<file path="config.mk">
export PLATFORM = ihp-sg13g2
export DESIGN_NAME = instr_fetch_seq
export DESIGN_NICKNAME = d
export VERILOG_FILES = /design/src/rtl/instr_fetch_seq.sv
export SDC_FILE = /design/constraint.sdc
export NUM_CORES = 1
export LEC_CHECK = 0
export BUFFER_PORTS_ARGS = -buffer_cell sg13g2_buf_2
export CAP_MARGIN = 10
export CORE_MARGIN = 20
export CORE_UTILIZATION = 35
export DETAILED_ROUTE_END_ITERATION = 8
export PLACE_DENSITY = 0.61
export RECOVER_POWER = 100
export SKIP_LAST_GASP = 1
export SYNTH_ARGS = -nofsm -noshare
export SYNTH_HDL_FRONTEND = slang
export SYNTH_SLANG_ARGS = --single-unit
export TNS_END_PERCENT = 10
</file>
<file path="constraint.sdc">
create_clock -name clk -period 1.69 [get_ports clk]
set_clock_uncertainty 0.1 [all_clocks]
set_input_delay 0.169 -clock clk [delete_from_list [all_inputs] [get_ports clk]]
set_output_delay 0.169 -clock clk [all_outputs]
set_load 0.005 [all_outputs]
</file>
<file path="src/rtl/instr_fetch_seq.sv">
// Instruction sequencer: byte-serial program load into a small word memory,
// then in-order issue of 16-bit instructions on a valid/ready interface.
module instr_fetch_seq #(
   parameter int DEPTH = 8,
   parameter int AW    = 3
) (
   input  logic          clk,
   input  logic          rst,
   input  logic [7:0]    load_byte,
   input  logic          load_valid,
   input  logic          load_clr,
   input  logic          start,
   input  logic          stop,
   input  logic          loop_en,
   output logic [15:0]   instr_out,
   output logic          instr_valid,
   input  logic          instr_ready,
   output logic [AW-1:0] pc,
   output logic [AW:0]   prog_len,
   output logic          busy,
   output logic          done,
   output logic          load_err
);

   typedef enum logic [1:0] {
      S_IDLE = 2'd0,
      S_RUN  = 2'd1,
      S_DONE = 2'd2
   } state_e;

   localparam logic [AW-1:0] PC_ZERO  = '0;
   localparam logic [AW:0]   LEN_ONE  = {{AW{1'b0}}, 1'b1};
   localparam logic [AW:0]   LEN_FULL = (AW+1)'(DEPTH);

   state_e         state_q, state_d;
   logic           phase_q, phase_d;
   logic [7:0]     held_q, held_d;
   logic [AW:0]    prog_len_q, prog_len_d;
   logic [AW-1:0]  pc_q, pc_d;
   logic [15:0]    instr_q, instr_d;
   logic           valid_q, valid_d;
   logic           err_q, err_d;
   logic           busy_q, busy_d;
   logic           done_q, done_d;

   logic [15:0]    mem [DEPTH];
   logic           mem_we_s;
   logic [AW-1:0]  mem_waddr_s;
   logic [15:0]    mem_wdata_s;
   logic           xfer_s;
   logic           last_s;
   logic           full_s;
   logic [AW-1:0]  pc_inc_s;

   assign xfer_s   = valid_q & instr_ready;
   assign last_s   = ({1'b0, pc_q} == (prog_len_q - LEN_ONE));
   assign full_s   = (prog_len_q == LEN_FULL);
   assign pc_inc_s = pc_q + AW'(1);

   // Next-state and registered-output computation
   always_comb begin
      state_d     = state_q;
      phase_d     = phase_q;
      held_d      = held_q;
      prog_len_d  = prog_len_q;
      pc_d        = pc_q;
      instr_d     = instr_q;
      valid_d     = valid_q;
      err_d       = err_q;
      mem_we_s    = 1'b0;
      mem_waddr_s = prog_len_q[AW-1:0];
      mem_wdata_s = {load_byte, held_q};

      if (load_clr) begin
         state_d    = S_IDLE;
         prog_len_d = '0;
         phase_d    = 1'b0;
         err_d      = 1'b0;
         pc_d       = PC_ZERO;
         valid_d    = 1'b0;
      end else begin
         case (state_q)
            S_IDLE: begin
               if (start && !stop) begin
                  // a half-loaded word is abandoned when execution begins
                  phase_d = 1'b0;
                  if (prog_len_q == '0) begin
                     state_d = S_DONE;
                  end else begin
                     state_d = S_RUN;
                     valid_d = 1'b1;
                     pc_d    = PC_ZERO;
                     instr_d = mem[PC_ZERO];
                  end
               end else if (load_valid) begin
                  if (full_s) begin
                     err_d = 1'b1;
                  end else if (!phase_q) begin
                     held_d  = load_byte;
                     phase_d = 1'b1;
                  end else begin
                     mem_we_s   = 1'b1;
                     prog_len_d = prog_len_q + LEN_ONE;
                     phase_d    = 1'b0;
                  end
               end else begin
                  state_d = S_IDLE;
               end
            end
            S_RUN: begin
               if (load_valid) begin
                  err_d = 1'b1;
               end else begin
                  err_d = err_q;
               end
               if (stop) begin
                  state_d = S_IDLE;
                  valid_d = 1'b0;
                  pc_d    = PC_ZERO;
               end else if (xfer_s) begin
                  if (!last_s) begin
                     pc_d    = pc_inc_s;
                     instr_d = mem[pc_inc_s];
                  end else if (loop_en) begin
                     pc_d    = PC_ZERO;
                     instr_d = mem[PC_ZERO];
                  end else begin
                     state_d = S_DONE;
                     valid_d = 1'b0;
                  end
               end else begin
                  state_d = S_RUN;
               end
            end
            S_DONE: begin
               if (load_valid) begin
                  err_d = 1'b1;
               end else begin
                  err_d = err_q;
               end
               if (stop) begin
                  state_d = S_IDLE;
                  pc_d    = PC_ZERO;
               end else if (start && (prog_len_q != '0)) begin
                  state_d = S_RUN;
                  valid_d = 1'b1;
                  pc_d    = PC_ZERO;
                  instr_d = mem[PC_ZERO];
               end else begin
                  state_d = S_DONE;
               end
            end
            default: begin
               state_d = S_IDLE;
               valid_d = 1'b0;
            end
         endcase
      end

      busy_d = (state_d == S_RUN);
      done_d = (state_d == S_DONE);
   end

   // Control and output registers
   always_ff @(posedge clk or posedge rst) begin
      if (rst) begin
         state_q    <= S_IDLE;
         phase_q    <= 1'b0;
         held_q     <= 8'h00;
         prog_len_q <= '0;
         pc_q       <= PC_ZERO;
         instr_q    <= 16'h0000;
         valid_q    <= 1'b0;
         err_q      <= 1'b0;
         busy_q     <= 1'b0;
         done_q     <= 1'b0;
      end else begin
         state_q    <= state_d;
         phase_q    <= phase_d;
         held_q     <= held_d;
         prog_len_q <= prog_len_d;
         pc_q       <= pc_d;
         instr_q    <= instr_d;
         valid_q    <= valid_d;
         err_q      <= err_d;
         busy_q     <= busy_d;
         done_q     <= done_d;
      end
   end

   // Program storage; contents are not reset
   always_ff @(posedge clk) begin
      if (mem_we_s) begin
         mem[mem_waddr_s] <= mem_wdata_s;
      end
   end

   assign instr_out   = instr_q;
   assign instr_valid = valid_q;
   assign pc          = pc_q;
   assign prog_len    = prog_len_q;
   assign busy        = busy_q;
   assign done        = done_q;
   assign load_err    = err_q;

endmodule

</file>
# After elaboration in Yosys (flattened, before gate mapping)
# Memory sizes are Yosys's and may differ from the RTL's.
# Cells that the tools add are included.
# word_totals
ff_bits,38
ramBits,128
input_bits,16
out_inout_bits,27
word_cells,135
mem_count,1
# op_classes
n_addsub,3
n_eq_ne,29
n_mux,66
n_bitwise,5
n_reduce_logical,21
# mem_list
name,words,word_bits,read_ports,rd_ports_with_merged_regs,write_ports,line_no,text
mem,8,16,2,0,1,46,logic [15:0] mem [DEPTH];
# ops
op,count
$mux 16,8
$pmux 16 s3,1
$mux 1,28
$mux 3,9
$mux 4,6
$ne 3x3->1 const B,8
$mux 2,10
$ne 2x2->1 const B,8
$ne 4x4->1 const B,4
$reduce_and 6->1,2
$reduce_and 5->1,2
$pmux 3 s3,1
$reduce_and 9->1,1
$reduce_bool 3->1,3
$reduce_bool 4->1,2
$reduce_and 7->1,1
$pmux 2 s3,1
$reduce_bool 2->1,3
$ne 5x5->1 const B,1
$add 4x1->4 const B,1
$eq 2x1->1 const B,2
$eq 2x2->1 const B,2
$eq 3x4->1,1
$eq 4x4->1 const B,1
14 further kinds,18

# Logic depth before layout (Yosys ltp)
# Gate-level depths: netlist of the first run.
# depth
ltp_word,8
ltp_mapped,10
mapped_depth_nobuf,6

# Least setup slack after synthesis of the first run
# OpenSTA, ideal clock, no wires.
# synth_timing
kind,register to register
start,"register pc_q[1], in the netlist pc[1]"
end,"register instr_q[13], in the netlist instr_out[13]"
setup_ps,122
t_arrival_ps,1327
t_required_ps,1468
path_slack_ps,142
stages_incl_launch_ff,9
n_path_buf,3
period_less_slack_ps,1548
path_cell_list,dfrbpq_1 > buf_2 > and2_1 > buf_2 > xnor2_1 > buf_1 > mux2_1 > mux2_1 > mux2_1
# synth_between
elab_chain_len,6
word_cells_on_any_way,9
cone_classes,add/sub (1); eq/ne (2); mux (4); reduce/logical (1); memory (1)
# synth_rtl
element,line_no,text
from (decl),39,"logic [AW-1:0] pc_q, pc_d;"
from (signal assigned),182,pc_q <= pc_d;
$add 3x1->3,58,assign pc_inc_s = pc_q + AW'(1);
$mem_v2 8x16,n/a,
$mux 16,121,if (!last_s) begin
$mux 16,120,end else if (xfer_s) begin
$mux 16,116,if (stop) begin
$pmux 16 s3,82,case (state_q)
to (signal assigned),183,instr_q <= instr_d;
to (decl),40,"logic [15:0] instr_q, instr_d;"
# Parallel ways exist; a longest one is shown, timed or not. The select of a mux whose other input is x is not followed.
# A chain may end at the register's enable or synchronous reset.

# Worst setup path in the final report of the first run
# layout_timing
start,"register prog_len_q[0], in the netlist prog_len[0]"
end,"register pc_q[1], in the netlist pc[1]"
# layout_between
elab_chain_len,7
word_cells_on_any_way,14
cone_classes,add/sub (1); eq/ne (4); mux (5); reduce/logical (4)
# layout_rtl
element,line_no,text
from (decl),38,"logic [AW:0] prog_len_q, prog_len_d;"
from (signal assigned),181,prog_len_q <= prog_len_d;
$sub 4x1->4,56,"assign last_s = ({1'b0, pc_q} == (prog_len_q - LEN_ONE));"
$eq 3x4->1,56,
$mux 3,121,
$mux 3,120,
$mux 3,116,
$pmux 3 s3,82,
$mux 3,74,if (load_clr) begin
# Parallel ways exist; a longest one is shown, timed or not. The select of a mux whose other input is x is not followed.

==> flow_results.org, run 1 <==
** Outcome
- The flow ran to the end, but the final reports show violations.
- Failing checks :: max-fanout violations

** Placed design
- Buffers placed on the I/O ports in this run total 42.
- Post-detail-place hpwl :: around 18000 um
- Final weighted congestion in routability-driven placement :: 0.463

** Cells and area
- The area growth from synthesis to layout is 22.4%.
- 0 antenna diodes ended up in the layout.
- Measured on the finished design, the core utilization comes to 0.437.
- After the last flow step, the layout net total stands at 860.
- Layout cell share with drive strength beyond 1 :: 0.136

** Route
- For this block, wires on Metal2 add up to 13700 um.
- The detailed router finished its first iteration with 180 violations.
- For this block, the routed nets add up to approximately 26000 um of wire.
- Dividing the detail-routed wire length by the instance count gives between 30 and 40 um.
- Antenna Nets Post-Route :: 0
- Total via count in the routed design :: 4944
- Summed over all nets, wire length on Metal4 after detailed routing comes to 163 um.
- The pre-antenna-repair detailed-routing pass consisted of 4 iterations.
- Average vias per placed instance :: 5.84
- After detailed routing, the number of remaining DRC violations is 0.
- The routed design uses between 10000 and 15000 um of Metal3 wire.

** CTS
- The longest clock path from root to sink contains 3 buffers.
- CTS Root Cell :: buf_8
- TritonCTS built the clock tree.
- Clock latency on the worst-skew pair, taken at its later pin, is 0.39 ns.
- Clock transition at path regs :: 0.03 ns
- Clock tree synthesis inserted a total of 49 buffers.
- Counting every sink on the clock net gives 164.
- The H-tree was split into 5 levels.

** Timing
- On the final layout, the worst hold slack is between 0.06 and 0.07 ns.
- The count of endpoints failing hold in the final timing report is 0.
- Final setup violation count :: 0
- Setup repair after global routing missed its margin :: true
- Headroom to the max-slew limit :: 0.866
- Minimum clock period :: 1.64 ns
- Derived from the worst setup path, the maximum achievable clock frequency is 608 MHz.
- Setup total negative slack on the finished layout was measured at 0 ns.
- Number of max-fanout violations in the final report :: 1
- Of the available clock period, the critical path in the final layout requires 0.973.
- For the pin with the worst max-slew slack, the measured transition is 0.337 ns.
- The number of pins with negative max-slew slack in the final report came to 0.

** Floorplan
- Number of well taps :: 0
- Initial core utilization :: 0.356
- Die Width :: 244 um
- Area of the die :: about 59000 um^2
- Number of placement rows :: 53
- During I/O placement, the number of pins put on the boundary was 43.
- The die is 244 um tall.
- Area of the core region :: 40700 um^2

** Synthesis
- For this run, the number of Yosys warnings is 1.
- Synth Register Bits :: 164
- Of the synthesized area, sequential elements account for 0.554.
- Synthesized area :: ~15000 um^2
- Counting distinct cell types in the post-synthesis netlist gives 33.
- Dominant synthesized flop cell :: dfrbpq_1
- Synth Instances :: 573
- Synthesized area per cell :: ~25 um^2

** Power and ir drop
- Internal power :: 8.88 mW
- The worst-case IR drop observed on VDD is 7.19 mV.
- Of the total power, the share spent switching nets is 0.163.
- Dividing total power by cell area gives a power density of 597 nW/um^2.
- In this run the power spent charging and discharging nets is 1.73 mW.
- Leakage power figure :: 1550 nW
- Of the total power, registers draw 0.551.
- Of the total power, the clock network draws 0.388.
- Gate power share :: 0.062

** Flow run
- Max-cap violations :: 0

** Critical path
- CP Max Fanout :: 7
- STA classifies the critical path endpoint as a flop.
- Data on the critical path is required at its endpoint by between 1.5 and 2 ns.
- Crit path kind :: flop to flop
- Type of element launching the critical path :: flop
- Data on the critical path arrives at its endpoint at 1.81 ns.

** Global route
- Summed over all layers, the global routing overflow is 0.
- Across every metal layer, demand over resource in global routing totals 0.0594.
- Largest net degree at the start of global routing :: 17
- Initial antenna violation count :: 0
- Wire length of the first global-routing pass :: 39100 um
- The number of global-route vias before repair is 5379.

** Hold path
- Class of the worst hold path :: input pin to async pin
## cells in the final DEF (no fill, tap or decap), types with 7 or more instances in the layout
| cell | count |
|---|---|
| a21oi_1 | 7 |
| inv_1 | 16 |
| tiehi | 128 |
| buf_2 | 42 |
| nand2b_1 | 9 |
| o21ai_1 | 11 |
| dfrbpq_1 | 161 |
| buf_1 | 81 |
| mux2_1 | 184 |
| nand2_1 | 12 |
| nor2_1 | 19 |
| mux4_1 | 29 |
| buf_8 | 44 |
| nor4_1 | 9 |
| nand3_1 | 7 |
| buf_16 | 16 |
| dlygate4sd3_1 | 14 |
## power by group through the flow
| stage | clock network, mW | logic (mW) | registers, mW |
|---|---|---|---|
| after floorplan | 0 | 0.477 | 5.83 |
| after global placement | 0 | 0.648 | 5.89 |
| after detailed placement | 0 | 0.653 | 5.89 |
| after CTS | 4.15 | 0.675 | 5.85 |
| after global routing | 4.35 | 0.727 | 5.87 |
| final | 4.11 | 0.653 | 5.84 |
## routing by layer
metal / part of all wire / global-route usage / vias to the layer above
Metal1: - / - / 2655
Metal2: 0.54 / 0.145 / 2247
Metal3: 0.46 / 0.0975 / 42
Metal4: 0.0064 / 0 / 0
Metal5: 0 / 0 / -
## registers in the layout, summed over array words and instances (netlist names)
signal / flops
load_err: 1
instr_out: 16
phase_q: 1
mem: 128
prog_len: 4
held_q: 8
state_q: 1
done: 1
pc: 3
instr_valid: 1
## stage by stage
step	instances	power, mW	area, um^2	setup WS [ns]
after floorplan	700	6.31	15400	0.142
after global placement	766	6.54	15900	0.0132
after detailed placement	766	6.54	15900	-0.0150
after CTS	835	10.7	17700	-0.00467
after global routing	846	11.0	17800	-0.0467
final	846	10.6	17800	0.0455
## worst max-delay path, stage by stage, from the launching register on
cell and delay [ns]:
dfrbpq_1 0.22, buf_2 0.14, nor4_1 0.26, o21ai_1 0.16
or2_1 0.13, a221oi_1 0.16, buf_1 0.15, or3_1 0.11
a21o_1 0.11
## cell usage after synthesis, types with 9 or more instances
library cell | n | area [um^2]
inv_1 | 12 | 65.3
o21ai_1 | 11 | 99.8
mux2_1 | 184 | 3340
nor4_1 | 9 | 98.0
dfrbpq_1 | 164 | 8030
buf_2 | 11 | 99.8
nand2b_1 | 9 | 81.6
buf_1 | 29 | 210
nand2_1 | 13 | 94.3
buf_4 | 14 | 203
mux4_1 | 29 | 1100
nor2_1 | 20 | 145
## timing repair
action | CTS | global route
gates resized for setup | 0 | 16
endpoints found under the setup margin | 12 | 83
hold buffers | 13 | 1
endpoints found under the hold margin | 15 | 1
pin swaps | 3 | 5
cloned | 0 | 0
setup buffers | 3 | 10
## path summary, 6_finish.rpt
check	start	to	slack, ns	cells after the start
setup / recovery	prog_len[0]	pc[1]	0.05	8
hold / removal	rst	instr_out[11]	0.07	2
setup reg to reg	prog_len[0]	pc[1]	0.05	8
hold reg to reg	load_err	load_err	0.18	2
max in group asynchronous	rst	held_q[6]	0.79	4
min in group clk	load_err	load_err	0.18	2
## area by class of cell
cell class	instances	area, um^2
Sequential cell	164	8040
Tie cell	128	929
Clock inverter	4	21.8
Inverter	12	65.3
Timing Repair Buffer	153	1530
Multi-Input combinational cell	336	5670
Clock buffer	49	1500
Fill cell	2343	22900
## logic make-up (layout without fill, tap and decap cells)
group                  count (synthesis)  count (layout)  synth area share
AO/OA/AOI/OAI                         28              28            0.0205
XOR/XNOR                               7               7           0.00701
buffers and inverters                 72             218            0.0557
flip-flops                           164             164             0.554
multiplexers                         213             213             0.306
other                                  1             128          0.000501
AND/OR/NAND/NOR                       88              88            0.0558
Note: power is estimated with default switching activity, not from simulation.
==> run 2, diff against run 1 <==
PLACE_DENSITY = 0.52   (was 0.61)
==> flow_results.org, run 2 (synthesized netlist as in run 1, its figures left out) <==
** Outcome
- The checks that failed: max-fanout violations, negative setup slack.
- Run status :: finished, violations left

** Cells and area
- Layout cell share with drive strength beyond 1 :: 0.132
- Once layout is complete, the cells apart from fillers number 849.
- Most common cell after layout, fill and taps aside :: mux2_1
- Register with the highest flop count :: mem
- Summing all non-filler instances in the final layout gives an area of 17900 um^2.
- Nets :: 863
- From synthesis to final layout, the design area changed by 23.6%.
- Finished Core Util :: 0.441
- The top cell types in the final layout, fill and taps aside, are mux2_1, dfrbpq_1, tiehi, buf_1, buf_8.
- Number of diodes added for antenna fixing :: 0
- Max FFs per register :: 128

** Floorplan
- Area of the core region :: 40700 um^2
- The flow inserted 0 tap cells.
- Initial core utilization :: 0.356
- Die Ht :: around 240 um
- Top-Level Pins :: 43
- Number of placement rows :: between 50 and 60
- The floorplan step defined a die boundary enclosing around 60000 um^2.
- Die Width :: 244 um

** Timing
- Worst hold slack across all endpoints :: between 0.07 and 0.08 ns
- Dividing the final minimum period by the clock period gives 1.01.
- At the pin with the least slew margin, the transition time is 0.372 ns.
- The max-fanout violation count is 1.
- The number of pins with negative max-slew slack in the final report came to 0.
- In the final timing run, aggregate negative setup slack is -0.0470 ns.
- Headroom to the max-slew limit :: 0.851
- Final setup slack of the worst path :: -0.0172 ns
- Maximum operating frequency :: 586 MHz
- Endpoints failing hold :: 0
- Minimum clock period :: 1.71 ns
- Setup violations remaining at the end of the flow were counted as 6.
- Setup repair after global routing could not meet its margin everywhere.

** Critical path
- Crit path kind :: flop to flop
- Across all register-to-register paths, the minimum setup slack is -0.02 ns.
- The worst setup path is captured at a flop.
- The worst setup path is launched from a flop.
- For the worst setup path, the data required time is 1.84 ns.
- Of all nets on the critical path, the largest fanout is 7.
- The startpoint identified for the worst register-to-register timing path is prog_len[1].
- Data on the critical path arrives at its endpoint at 1.86 ns.
- End of the worst register-to-register path :: instr_out[5]
- Worst R2R Path Depth :: 10

** Route
- After detailed routing, the total wire length is 27500 um.
- For this run, the detailed router's first-pass iteration total came to 4.
- Once detail routing completed, the nets flagged for antenna violations numbered 0.
- The first routing iteration left about 190 violations.
- For this run, design rule violations remaining after detail routing come to 0.
- Total via count in the routed design :: between 5000 and 6000
- After detailed routing, the average wire length per cell comes to between 30 and 40 um.
- After detailed routing, the number of vias per cell comes to 6.09.

** Hold path
- The worst hold path begins at start.
- The path with the worst hold slack has its endpoint at done.
- Counting instances, the worst hold path has a depth of 4.
- Class of the worst hold path :: input pin to flop

** Power and ir drop
- Pwr/cell area :: 593 nW/um^2
- Overall power :: roughly 11 mW
- VDD sags by at most 9.03 mV.
- Summed over all cells, the static leakage comes to 1550 nW.

** Global route
- In the global route stage, overall resource usage came out at 0.0632.
- Metal2 is the most crowded layer.
- In the global route stage, Metal3 resource usage came out at 0.105.
- For this run, global-route usage on Metal2 was measured as 0.151.
- Initial antenna violation count :: 0
- Final global-route overflow total :: 0
- Number of global-route vias before repair :: approximately 5800
- For this run, global-route usage on Metal4 was measured as 0.00193.
- Entering global routing, the biggest net connects 17 pins.
- Wire length of the first global-routing pass :: 42100 um

** CTS
- Clock tree synthesis found a total of 164 sinks.
- Clock transition at path regs :: 0.03 ns
- TritonCTS built the clock tree.
- Worst-Skew Late Latency :: about 0.37 ns
- Maximum buffer depth of the clock tree :: 3
- In this run the number of H-tree levels came out at 5.
- CTS Root Cell :: buf_8
- Clock tree synthesis inserted a total of 49 buffers.

** Placed design
- DP Area :: 16100 um^2
- Post-detail-place hpwl :: roughly 20000 um
- OpenSTA, run right after detailed placement, puts the worst setup slack at -0.0483 ns.
- Routability-driven placement finished with a final weighted congestion of roughly 0.47.
- Number of placed cells counting well taps :: ~800
- Port buffer count :: 42

** Flow run
- Max-cap violations :: 0
## run 2: critical path, stage by stage (launching register included)
cell and delay, ns:
dfrbpq_1 0.22, buf_1 0.17, nor2_1 0.12, a21oi_1 0.09
a221oi_1 0.16, buf_2 0.17, nor2_1 0.07, buf_8 0.10
buf_8 0.09, mux2_1 0.16, mux2_1 0.13
## run 2: what timing repair did
item	in CTS	in global routing
pin swaps	2	1
setup buffers	5	1
resized for setup	2	4
endpoints found under the hold margin	20	0
hold buffers	12	0
endpoints found under the setup margin	21	129
## run 2: report_power, final
group          total (mW)  internal [mW]  switching (mW)
clock                4.11           2.81            1.29
sequential           5.85           5.71           0.142
combinational       0.667          0.360           0.307
## run 2: layout make-up
| cell class | count | area, um^2 |
|---|---|---|
| fill | 2343 | 22800 |
| sequential | 164 | 8030 |
| multi-input combinational | 336 | 5670 |
| timing repair buffer | 156 | 1700 |
| clock buffer | 49 | 1500 |
| tie | 128 | 929 |
| inverter | 12 | 65.3 |
| clock inverter | 4 | 21.8 |
## run 2: layer usage
layer / wire, um / up-vias
Metal1: - / 2670
Metal2: 14200 / 2405
Metal3: 12700 / 92
Metal4: 549 / 0
Metal5: 0 / -
## run 2: worst max-delay path by stage
stage,start,to,cells after the start
2_1_floorplan,pc[1],instr_out[13],8
3_3_place_gp,pc[1],instr_out[5],7
3_5_place_dp,prog_len[1],instr_out[1],8
4_1_cts,prog_len[0],mem[4][12],8
5_1_grt,prog_len[1],pc[1],9
6_report,prog_len[1],instr_out[5],10
